<file path="src/rtl/load_master_pattern_param.sv">
// Master-pattern loader: collects one shape code per slot and freezes the
// pattern once every slot is filled; rejected load requests pulse loadError.
module load_master_pattern_param #(
    parameter int unsigned NUM_SLOTS       = 4,
    parameter int unsigned SHAPE_W         = 3,
    parameter int unsigned MAX_SHAPE       = 6,
    parameter bit          ALLOW_OVERWRITE = 1'b1,
    localparam int unsigned LOC_W = (NUM_SLOTS > 1) ? $clog2(NUM_SLOTS) : 1,
    localparam int unsigned CNT_W = $clog2(NUM_SLOTS + 1)
) (
    input  logic                         clock,
    input  logic                         reset_L,
    input  logic                         startGame,
    input  logic                         loadingShape,
    input  logic [SHAPE_W-1:0]           LoadShape,
    input  logic [LOC_W-1:0]             ShapeLocation,
    output logic [NUM_SLOTS*SHAPE_W-1:0] masterPattern,
    output logic [NUM_SLOTS-1:0]         slotFilled,
    output logic [CNT_W-1:0]             slotsFilledCount,
    output logic                         masterLoaded,
    output logic                         loadError
);

    localparam logic [1:0] IDLE    = 2'd0;
    localparam logic [1:0] LOADING = 2'd1;
    localparam logic [1:0] LOADED  = 2'd2;

    logic [1:0]                   stateQ, stateD;
    logic [NUM_SLOTS*SHAPE_W-1:0] patternQ, patternD;
    logic [NUM_SLOTS-1:0]         filledQ, filledD;
    logic [CNT_W-1:0]             countQ, countD;
    logic                         errorQ, errorD;

    logic [31:0] shapeWide, locWide;
    logic        shapeLegal, locLegal, slotFree, loadOk;

    assign shapeWide  = 32'(LoadShape);
    assign locWide    = 32'(ShapeLocation);
    assign shapeLegal = (shapeWide >= 32'd1) && (shapeWide <= MAX_SHAPE);
    // Only reachable as false when NUM_SLOTS is not a power of two.
    assign locLegal   = locWide < NUM_SLOTS;

    always_comb begin
        slotFree = 1'b0;
        for (int unsigned i = 0; i < NUM_SLOTS; i++) begin
            if (locWide == i) begin
                slotFree = ~filledQ[i];
            end
        end
    end

    assign loadOk = shapeLegal && locLegal && (ALLOW_OVERWRITE || slotFree);

    always_comb begin
        stateD   = stateQ;
        patternD = patternQ;
        filledD  = filledQ;
        errorD   = 1'b0;
        case (stateQ)
            IDLE: begin
                if (startGame) begin
                    patternD = '0;
                    filledD  = '0;
                    stateD   = LOADING;
                end
            end
            LOADING: begin
                if (startGame) begin
                    patternD = '0;
                    filledD  = '0;
                end else if (loadingShape) begin
                    if (loadOk) begin
                        for (int unsigned i = 0; i < NUM_SLOTS; i++) begin
                            if (locWide == i) begin
                                patternD[i*SHAPE_W +: SHAPE_W] = LoadShape;
                                filledD[i]                     = 1'b1;
                            end
                        end
                        if (&filledD) begin
                            stateD = LOADED;
                        end
                    end else begin
                        errorD = 1'b1;
                    end
                end
            end
            LOADED: begin
                if (startGame) begin
                    patternD = '0;
                    filledD  = '0;
                    stateD   = LOADING;
                end else if (loadingShape) begin
                    errorD = 1'b1;
                end
            end
            default: begin
                stateD   = IDLE;
                patternD = '0;
                filledD  = '0;
            end
        endcase
    end

    // Count is registered alongside filledQ so both move on the same edge.
    always_comb begin
        countD = '0;
        for (int unsigned i = 0; i < NUM_SLOTS; i++) begin
            countD = countD + CNT_W'(filledD[i]);
        end
    end

    always_ff @(posedge clock) begin
        if (!reset_L) begin
            stateQ   <= IDLE;
            patternQ <= '0;
            filledQ  <= '0;
            countQ   <= '0;
            errorQ   <= 1'b0;
        end else begin
            stateQ   <= stateD;
            patternQ <= patternD;
            filledQ  <= filledD;
            countQ   <= countD;
            errorQ   <= errorD;
        end
    end

    assign masterPattern    = patternQ;
    assign slotFilled       = filledQ;
    assign slotsFilledCount = countQ;
    assign masterLoaded     = (stateQ == LOADED);
    assign loadError        = errorQ;

endmodule

</file>
<file path="config.mk">
export PLATFORM = asap7
export DESIGN_NAME = load_master_pattern_param
export DESIGN_NICKNAME = d
export VERILOG_FILES = /design/src/rtl/load_master_pattern_param.sv
export SDC_FILE = /design/constraint.sdc
export NUM_CORES = 1
export LEC_CHECK = 0
export BUFFER_PORTS_ARGS = -buffer_cell BUFx4_ASAP7_75t_R
export CAP_MARGIN = 20
export CORE_ASPECT_RATIO = 1.75
export CORE_MARGIN = 1
export CORE_UTILIZATION = 30
export CORNER = TC
export CTS_CLUSTER_DIAMETER = 20
export DETAILED_ROUTE_END_ITERATION = 7
export SLEW_MARGIN = 5
export SYNTH_ARGS = -nofsm -noshare
export SYNTH_HDL_FRONTEND = slang
export SYNTH_SLANG_ARGS = --single-unit
</file>
<file path="constraint.sdc">
# times in ps, capacitances in fF
create_clock -name clock -period 310 [get_ports clock]
set_input_delay 62 -clock clock [delete_from_list [all_inputs] [get_ports clock]]
set_output_delay 62 -clock clock [all_outputs]
set_load 1 [all_outputs]
</file>
# Word-level counts from Yosys, hierarchy flattened
# Index checks and enable logic that the tools add are counted.
# W data, S select, Z words.
dict set report totals {
  regBits 22
  inputBits 9
  elab_cells 87
}
dict set report classes {
  addsub 3
  n_lt_le_gt_ge 3
  eq_ne 16
  mux 46
  reduce_logical 11
}
# operator count
set op_table {}
lappend op_table {{$mux W12} 4}
lappend op_table {{$logic_not A32 Y1} 1}
lappend op_table {{$mux W1} 25}
lappend op_table {{$pmux W12 S2} 1}
lappend op_table {{$reduce_and A4 Y1} 5}
lappend op_table {{$ne A3 B3 Y1 const B} 6}
lappend op_table {{$mux W4} 4}
lappend op_table {{$mux W3} 4}
lappend op_table {{$mux W2} 5}
lappend op_table {{$ne A2 B2 Y1 const B} 4}
lappend op_table {{$pmux W4 S2} 1}
lappend op_table {{$eq A2 B2 Y1 const B} 3}
lappend op_table {{$reduce_and A5 Y1} 1}
lappend op_table {{$eq A2 B1 Y1 const B} 2}
lappend op_table {{$pmux W2 S2} 1}
lappend op_table {{$add A2 B1 Y3} 1}
lappend op_table {{$add A3 B1 Y3} 1}
lappend op_table {{$ge A3 B1 Y1 const B} 1}
lappend op_table {{$le A3 B3 Y1 const B} 1}
lappend op_table {{$lt A2 B3 Y1 const B} 1}
lappend op_table {{$add A1 B1 Y2} 1}
lappend op_table {{$logic_and A1 B1 Y1} 2}
lappend op_table {{$logic_not A2 Y1} 1}
lappend op_table {{$ne A2 B1 Y1 const B} 1}
lappend op_table {{other kinds (2)} 2}

# Longest topological paths before layout
# Gate-level depths: netlist of the first run.
dict set report logic_depth {
  word_depth 14
  mapped_depth 9
  ltp_nobuf 7
}

# Worst setup path after synthesis of the first run
# No wires, ideal clock.
dict set report synth_timing {
  kind {input port to flip-flop}
  from {in LoadShape[1]}
  to {reg countQ[1], in the netlist slotsFilledCount[1]}
  setup_time_ps 18.0
  arrival_ps 313.9
  required_ps 292.0
  slack_ps -21.9
  path_stages 9
  n_path_buf 2
  path_cell_list {BUFx3 -> NAND3x1 -> AND4x1 -> AO32x1 -> BUFx2 -> FAx1 -> INVx1 -> AND3x1 -> OA21x2}
}
dict set report synth_via {
  elab_chain_len 10
  elab_cells_between_ends 11
  classes_between {add/sub: 3; order compare: 2; mux: 4; reduce/logical: 2}
}
# element line_no
set synth_lines {}
lappend synth_lines {{start: declaration} 15} ;# input logic [SHAPE_W-1:0] LoadShape,
lappend synth_lines {{$ge A3 B1 Y1 or $le A3 B3 Y1 (tied branches)} 39} ;# assign shapeLegal = (shapeWide >= 32'd1) && (shapeWide <= MAX_SHAPE);
lappend synth_lines {{$logic_and A1 B1 Y1 *} 39}
lappend synth_lines {{$logic_and A1 B1 Y1 *} 52} ;# assign loadOk = shapeLegal && locLegal && (ALLOW_OVERWRITE || slotFree);
lappend synth_lines {{$mux W4 *} 72} ;# if (loadOk) begin
lappend synth_lines {{$mux W4 *} 71} ;# end else if (loadingShape) begin
lappend synth_lines {{$mux W4 *} 68} ;# if (startGame) begin
lappend synth_lines {{$pmux W4 S2 *} 59} ;# case (stateQ)
lappend synth_lines {{via filledD[0]} 30} ;# logic [NUM_SLOTS-1:0] filledQ, filledD;
lappend synth_lines {{$add A1 B1 Y2 *} 108} ;# countD = countD + CNT_W'(filledD[i]);
lappend synth_lines {{$add A2 B1 Y3 *} 108}
lappend synth_lines {{$add A3 B1 Y3 *} 108}
lappend synth_lines {{end signal: assignment} 123} ;# countQ <= countD;
lappend synth_lines {{end: declaration} 31} ;# logic [CNT_W-1:0] countQ, countD;
# The timed path passes the listed nets; every way through them passes the cells marked *.
# A chain may end at the register's enable or synchronous reset.

# Worst setup path in the final report of the first run
dict set report layout_timing {
  from {reg stateQ[0]}
  to {reg countQ[1], in the netlist slotsFilledCount[1]}
}
dict set report layout_via {
  elab_chain_len 6
  elab_cells_between_ends 8
  classes_between {add/sub: 3; eq/ne: 2; mux: 1; reduce/logical: 2}
}
# element line_no
set layout_lines {}
lappend layout_lines {{start: declaration} 28} ;# logic [1:0] stateQ, stateD;
lappend layout_lines {{start signal: assignment} 120} ;# stateQ <= stateD;
lappend layout_lines {{$eq A2 B2 Y1 or $logic_not A2 Y1 (tied branches)} 59}
lappend layout_lines {{$reduce_or A2 Y1 (no line)} n/a}
lappend layout_lines {{$pmux W4 S2 *} 59}
lappend layout_lines {{$add A1 B1 Y2} 108}
lappend layout_lines {{$add A2 B1 Y3} 108}
lappend layout_lines {{$add A3 B1 Y3 *} 108}
# Mark *: on every way between the ends. The rest lies on a longest branch, timed or not.

==> flow_summary.toml, run 1 <==
[run_status]
status = "complete, no violations"

[synthesis]
synth-seq-cells = 22
synth.most_common_cell = "INVx1"
synth_top_cell_area_share = 0.374
ys.flop_type = "DFFHQNx1"
synth_cell_types = 27
syn-num-nets = 157
syn-instance-count = 147
synth_area_leader_cell = "DFFHQNx1"
synth-async-reset-ratio = 0
synth_common_cells = "28 x INVx1, 22 x DFFHQNx1, 18 x NAND2x1"
seq_area_frac_synth = 0.374
syn-cell-area_um2 = 17.2
syn_area_per_cell_um2 = 0.117
yosysWarnings = 1
synthTopCellsByArea = "DFFHQNx1 37%, NAND2x1 9.2%, OR3x1 7.6%"

[cts]
clock_latency_ps = 49
root_buffer = "BUFx2"
cts_resized = 0
numCtsBuffers = 3
clk_pin_slew_ps = 41
clockBufferDepth = 2
hold_buffers = 0
cts_tree = "built"
clock-sinks = 22
htree_levels = 1

[power_and_ir_drop]
power_density_mw_per_mm2 = 6360
clkPwrFrac = 0.265
p_leak_nw = 22.5
pwr-share-comb = 0.161
p_sw_uw = 40.7
power_frac_seq = 0.574
ir_worst_vdd_mv = 2.60
p_int_uw = 107
switching_share = 0.276

[setup_path]
cp.required_ps = 350
cp-end-kind = "flip-flop"
critPathKind = "flip-flop to flip-flop"
critPathArrivalTime_ps = 340
start_kind = "flip-flop"
crit_fanout = 4

[place]
gp_congestion = 0.522
place_ws_ps = -23.9
dpl.cell_count = 252
io_buffers = 29
hpwl_um = 289

[layout]
diodes = 0
fin_cells = 257
drive_gt1_frac = 0.378
final_nets = 196
fin_util = 0.421
area_growth_pct = 35.1

[timing]
relSlewSlack = 0.755
fin_crit_sh = 0.970
hold_slack_ps = 40.3
finalWorstSetupSlack_ps = 9.32
setup-violations-final = 0
worst_pin_slew_ps = 78.3
fin_crit_ps = 301
hold_viol_final = 0
clock.fmax_ghz = 3.33
slew_viol_final = 0
fin_skew_ps = 3.68

[global_route]
grt_pass1_vias = 1299
grt-ovfl-total = 0
grt_pass1_wl_um = 559
grt_max_degree = 14
grt_use_total = 0.0456

[routing]
wl_um = 342
post-route-drc-count = 0
ant_nets = 0
wire_per_inst_um = 1.33
drt_iter0_drc = 24
first_pass_iters = 3
avgViaCountPerCell = 4.99
via_count = 1282

[die]
row_count = 36
initial_utilization = 0.311
die_h_um = 12.0
die_w_um = 7.72
dieArea_um2 = 92.6
core_um2 = 55.1
num_io_pins = 30

[flow_run]
drv_cap = 0

[hold_path]
hp-class = "input port to flip-flop"
-- flip-flops by register name, summed over array words and instances, names as in the netlist --
| register | cells |
|---|---|
| stateQ | 2 |
| loadError | 1 |
| slotsFilledCount | 3 |
| slotFilled | 4 |
| masterPattern | 12 |
-- layout by cell type (no fill, tap or decap), drive strengths merged --
cell,count
FA,1
NOR3,1
DFFHQN,22
AO21,1
OR2,1
AND4,5
XNOR2,1
OR5,1
NAND3,1
OA21,5
OAI21,6
AOI22,1
AND2,9
AOI211,1
INV,30
AND3,9
BUF,46
OR3,15
OA211,2
NOR2,3
AO32,4
OR4,2
NAND2,18
-- routing by layer --
metal | wire length (um) | vias to the layer above | track usage
M7 | 0 | - | 0
M3 | 191 | 56 | 0.106
M5 | 15 | 0 | 0.0189
M6 | 0 | 0 | 0
M2 | 108 | 658 | 0.0765
M4 | 27 | 18 | 0.0167
M1 | - | 550 | -
-- cell type report --
class,count,area (um^2)
clock buffers,3,0.219
clock inverters,1,0.0729
fillers,295,31.9
inverters,29,1.31
multi-input cells,87,8.88
flip-flops and latches,22,6.42
well taps,72,2.10
repair buffers,43,4.18
-- kinds of logic after synthesis --
kind of cell | synth area share
compound gates | 0.135
simple gates | 0.353
fa+ha+maj | 0.0119
buf+inv | 0.117
flops | 0.374
xor+xnor | 0.00935
-- per-stage QoR --
step / area, um^2 / setup TNS, ps / total power, mW
floorplan: 17.9 / -18.5 / 0.106
global placement: 22.8 / -36.1 / 0.112
detailed placement: 22.8 / -51.3 / 0.112
CTS: 23.1 / 0 / 0.148
global route: 23.2 / -1.25 / 0.151
finish: 23.2 / 0 / 0.148
-- power by group through the flow --
stage / registers (mW) / logic (mW) / clock network (mW)
finish: 0.0847 / 0.0237 / 0.0392
global route: 0.0847 / 0.0247 / 0.0417
CTS: 0.0847 / 0.0237 / 0.0399
detailed placement: 0.0886 / 0.0236 / 0
global placement: 0.0886 / 0.0235 / 0
floorplan: 0.0887 / 0.0169 / 0
-- path summary, 6_finish.rpt --
| kind | start | to | slack (ps) | depth (start not counted) |
|---|---|---|---|---|
| hold / removal | reset_L | slotsFilledCount[1] | 40 | 2 |
| setup reg to reg | stateQ[0] | slotsFilledCount[1] | 9 | 7 |
| hold reg to reg | masterPattern[6] | masterPattern[6] | 60 | 2 |
| setup / recovery | stateQ[0] | slotsFilledCount[1] | 9 | 7 |
-- timing repair --
| action | in CTS | in global routing |
|---|---|---|
| endpoints found under the setup margin | 0 | 1 |
| hold endpoints to repair | 0 | 0 |
| setup buffers | 0 | 1 |
-- worst max-delay path: stages (launching register included) --
cell,delay (ps)
DFFHQNx1,67
NOR2x1,27
NOR2x1,23
AO32x1,43
FAx1,56
INVx1,26
AND3x1,28
OA21x2,21
No activity file was read; power rests on OpenSTA's default activity.
==> inputs of run 2 (changes only) <==
CORE_ASPECT_RATIO = 1.4   (was 1.75)
CORE_MARGIN = 3   (was 1)
CTS_CLUSTER_SIZE = 24   (was not set)
==> flow_summary.toml, run 2 (synthesis results as in run 1) <==
[run_status]
status = "complete, no violations"

[place]
place_ws_ps = -21.6
gp_congestion = 0.487
hpwl_um = 350
dpl.cell_count = 247
io_buffers = 29

[power_and_ir_drop]
p_leak_nw = 23.0
ir_worst_vdd_mv = 1.31
power_density_mw_per_mm2 = 6210

[die]
die_w_um = 12.4
row_count = 32
num_io_pins = 30
dieArea_um2 = 185
initial_utilization = 0.314
die_h_um = 14.9
core_um2 = 54.6

[cts]
clk_pin_slew_ps = 38
clock_latency_ps = 48
clockBufferDepth = 2
clock-sinks = 22
cts_tree = "built"
numCtsBuffers = 3
htree_levels = 1
root_buffer = "BUFx2"
hold_buffers = 0

[routing]
post-route-drc-count = 0
ant_nets = 0
first_pass_iters = 2
avgViaCountPerCell = 5.20
wire_per_inst_um = 1.58
via_count = 1310
wl_um = 397
drt_iter0_drc = 8

[layout]
layout_common_cells = "29 x BUFx4, 28 x INVx1, 22 x DFFHQNx1, 18 x NAND2x1, 18 x BUFx3"
final_nets = 200
diodes = 0
fin_cells = 252
largest_reg_flops = 12
drive_gt1_frac = 0.394
final_common_cell = "BUFx4"
fillers = 291
fin_util = 0.426
area_growth_pct = 35.4

[global_route]
grt_max_degree = 13
grt_pass1_vias = 1326
grt_use_total = 0.0267
grt_pass1_wl_um = 624
grt-ovfl-total = 0

[timing]
timing.setup.tns_ps = 0
fin_crit_ps = 296
relSlewSlack = 0.753
slew_viol_final = 0
clock.fmax_ghz = 3.38
setup-violations-final = 0
worst_pin_slew_ps = 79.2
finalWorstSetupSlack_ps = 13.8
fin_crit_sh = 0.955
fin_skew_ps = 5.17
hold_viol_final = 0
rsz0062_at_grt = "true"

[setup_path]
critPathKind = "flip-flop to flip-flop"
critPathArrivalTime_ps = 333
cp.required_ps = 347
crit_fanout = 4
cp-end-kind = "flip-flop"
start_kind = "flip-flop"

[hold_path]
hp-class = "input port to flip-flop"

[flow_run]
drv_cap = 0
run 2: per-layer routing:
| metal | track usage | wire length, um | vias to the layer above |
|---|---|---|---|
| M7 | 0 | 0 | - |
| M6 | 0 | 0 | 0 |
| M5 | 0.00939 | 18 | 0 |
| M4 | 0.0209 | 54 | 22 |
| M3 | 0.0595 | 215 | 70 |
| M2 | 0.0401 | 109 | 661 |
| M1 | - | - | 557 |
run 2: worst paths after layout:
kind,start,endpoint,slack (ps),cells past startpoint
worst max register to register,stateQ[1],slotsFilledCount[1],14,7
worst min-delay path,reset_L,stateQ[0],43,2
worst min register to register,masterPattern[8],masterPattern[8],60,2
worst max-delay path,stateQ[1],slotsFilledCount[1],14,7
run 2: what timing repair did:
action                                  4_1_cts  5_1_grt
endpoints found under the setup margin        0        2
setup buffers                                 0        2
gates resized for setup                       0        1
run 2: power breakdown:
part           leakage (nW)  switching [mW]  internal, mW
registers              4.82        0.000536        0.0842
logic                  18.0          0.0126        0.0121
clock network         0.205          0.0247        0.0102
total                  23.0          0.0378         0.106
run 2: cell type report:
class	instances	area [um^2]	share of cell area
Clock buffer	3	0.219	0.00941
Inverter	29	1.31	0.0565
Multi-Input combinational cell	87	8.89	0.383
Sequential cell	22	6.42	0.276
Tap cell	64	1.87	0.0803
Timing Repair Buffer	47	4.53	0.195
run 2: critical path: stages (launching register included):
cell and delay, ps:
DFFHQNx1 70, NOR2x1 22, NOR2x1 20, AO32x1 43
FAx1 55, INVx1 26, AND3x1 27, OA21x2 21
run 2: stage by stage:
step	hold WS [ps]	instance area (um^2)	total power, mW
floorplan	60.2	17.9	0.106
global placement	61.7	22.8	0.113
detailed placement	61.4	22.8	0.113
CTS	41.1	23.1	0.144
global route	40.5	23.2	0.148
finish	42.7	23.2	0.144
==> inputs of run 3 (changes only) <==
==> constraint.sdc (replaced) <==
# times in ps, capacitances in fF
create_clock -name clock -period 310 [get_ports clock]
set_input_delay 31 -clock clock [delete_from_list [all_inputs] [get_ports clock]]
set_output_delay 31 -clock clock [all_outputs]
set_load 1 [all_outputs]
==> flow_summary.toml, run 3 (synthesis results as in run 1) <==
[run_status]
status = "complete, no violations"

[routing]
via_count = 1294
wire_per_inst_um = 1.59
first_pass_iters = 3
drt_iter0_drc = 10
ant_nets = 0
wirelength_m2_um = 132
dr_wl_m3_um = 185
post-route-drc-count = 0
wl_um = 387
avgViaCountPerCell = 5.30
wl_m4_um = 61

[cts]
root_buffer = "BUFx2"
numCtsBuffers = 3
htree_levels = 1
hold_buffers = 0
clock_latency_ps = 49
clk_pin_slew_ps = 39
cts_tree = "built"
clock-sinks = 22
clockBufferDepth = 2

[layout]
diodes = 0
largest_reg_flops = 12
fin_cells = 244
final_area_um2 = 22.7
layout_common_cells = "29 x BUFx4, 27 x INVx1, 21 x DFFHQNx1, 18 x NAND2x1, 15 x OR3x1"
area_growth_pct = 32.1
final_nets = 191
fillers = 285
fin_util = 0.415
final_common_cell = "BUFx4"
drive_gt1_frac = 0.378

[flow_run]
drv_cap = 0

[place]
place_ws_ps = 0.430
gp_congestion = 0.499
placedInstanceArea_um2 = 22.1
dpl.cell_count = 239
io_buffers = 29
hpwl_um = 340

[timing]
timing.setup.tns_ps = 0
setup-violations-final = 0
clock.fmax_ghz = 3.30
slew_viol_final = 0
finalWorstSetupSlack_ps = 6.69
hold_slack_ps = 8.97
fin_crit_sh = 0.978
worst_pin_slew_ps = 81.1
fin_skew_ps = 4.69
hold_viol_final = 0
fin_crit_ps = 303
rsz0062_at_grt = "true"
relSlewSlack = 0.747

[setup_path]
critPathKind = "flip-flop to flip-flop"
cp-end-kind = "flip-flop"
cp.required_ps = 352
critPathArrivalTime_ps = 345
start_kind = "flip-flop"
crit_fanout = 5
r2r_slack_ps = 7

[power_and_ir_drop]
power_density_mw_per_mm2 = 6540
power_uw = 148
ir_worst_vdd_mv = 1.36
p_leak_nw = 22.4

[die]
die_w_um = 12.4
dieArea_um2 = 185
core_um2 = 54.6
initial_utilization = 0.314
row_count = 32
num_io_pins = 30
die_h_um = 14.9

[global_route]
grt_pass1_wl_um = 619
grt_use_total = 0.0260
grt-ovfl-total = 0
grt_max_degree = 13
grt_pass1_vias = 1271

[hold_path]
hp-class = "input port to flip-flop"
run 3: path summary, 6_finish.rpt:
path              cells after the start              from                   to
setup reg to reg                      7         stateQ[0]  slotsFilledCount[1]
setup / recovery                      7         stateQ[0]  slotsFilledCount[1]
hold / removal                        2           reset_L  slotsFilledCount[1]
hold reg to reg                       2  masterPattern[6]     masterPattern[6]
run 3: repair_timing:
item / CTS / global route
cloned: 0 / 0
setup buffers: 1 / 0
pin swaps: 1 / 3
resized for setup: 1 / 3
setup endpoints to repair: 1 / 2
run 3: cell type report:
type | count | area, um^2 | share of cell area
clock buffer | 4 | 0.335 | 0.0148
inverter | 29 | 1.33 | 0.0585
multi-input combinational | 87 | 8.97 | 0.395
sequential | 22 | 6.43 | 0.284
tap | 64 | 1.87 | 0.0823
timing repair buffer | 38 | 3.75 | 0.165
run 3: critical path, cell delays in order, from the launching register on:
cell and delay [ps]:
DFFHQNx2 82, INVx2 17, AND3x4 30, AO32x1 34
FAx1 57, INVx1 27, AND3x1 28, OA21x2 21
run 3: power by group:
group          switching (mW)  internal, mW  leakage, nW  total (mW)
clock network          0.0256        0.0159        0.341      0.0415
registers            0.000862        0.0843         4.88      0.0851
logic                  0.0117        0.0100         17.1      0.0217
run 3: layer usage:
layer  GRT usage  share of wire
M7             0              0
M6             0              0
M5       0.00576          0.016
M4        0.0242           0.16
M3        0.0520           0.48
M2        0.0453           0.34
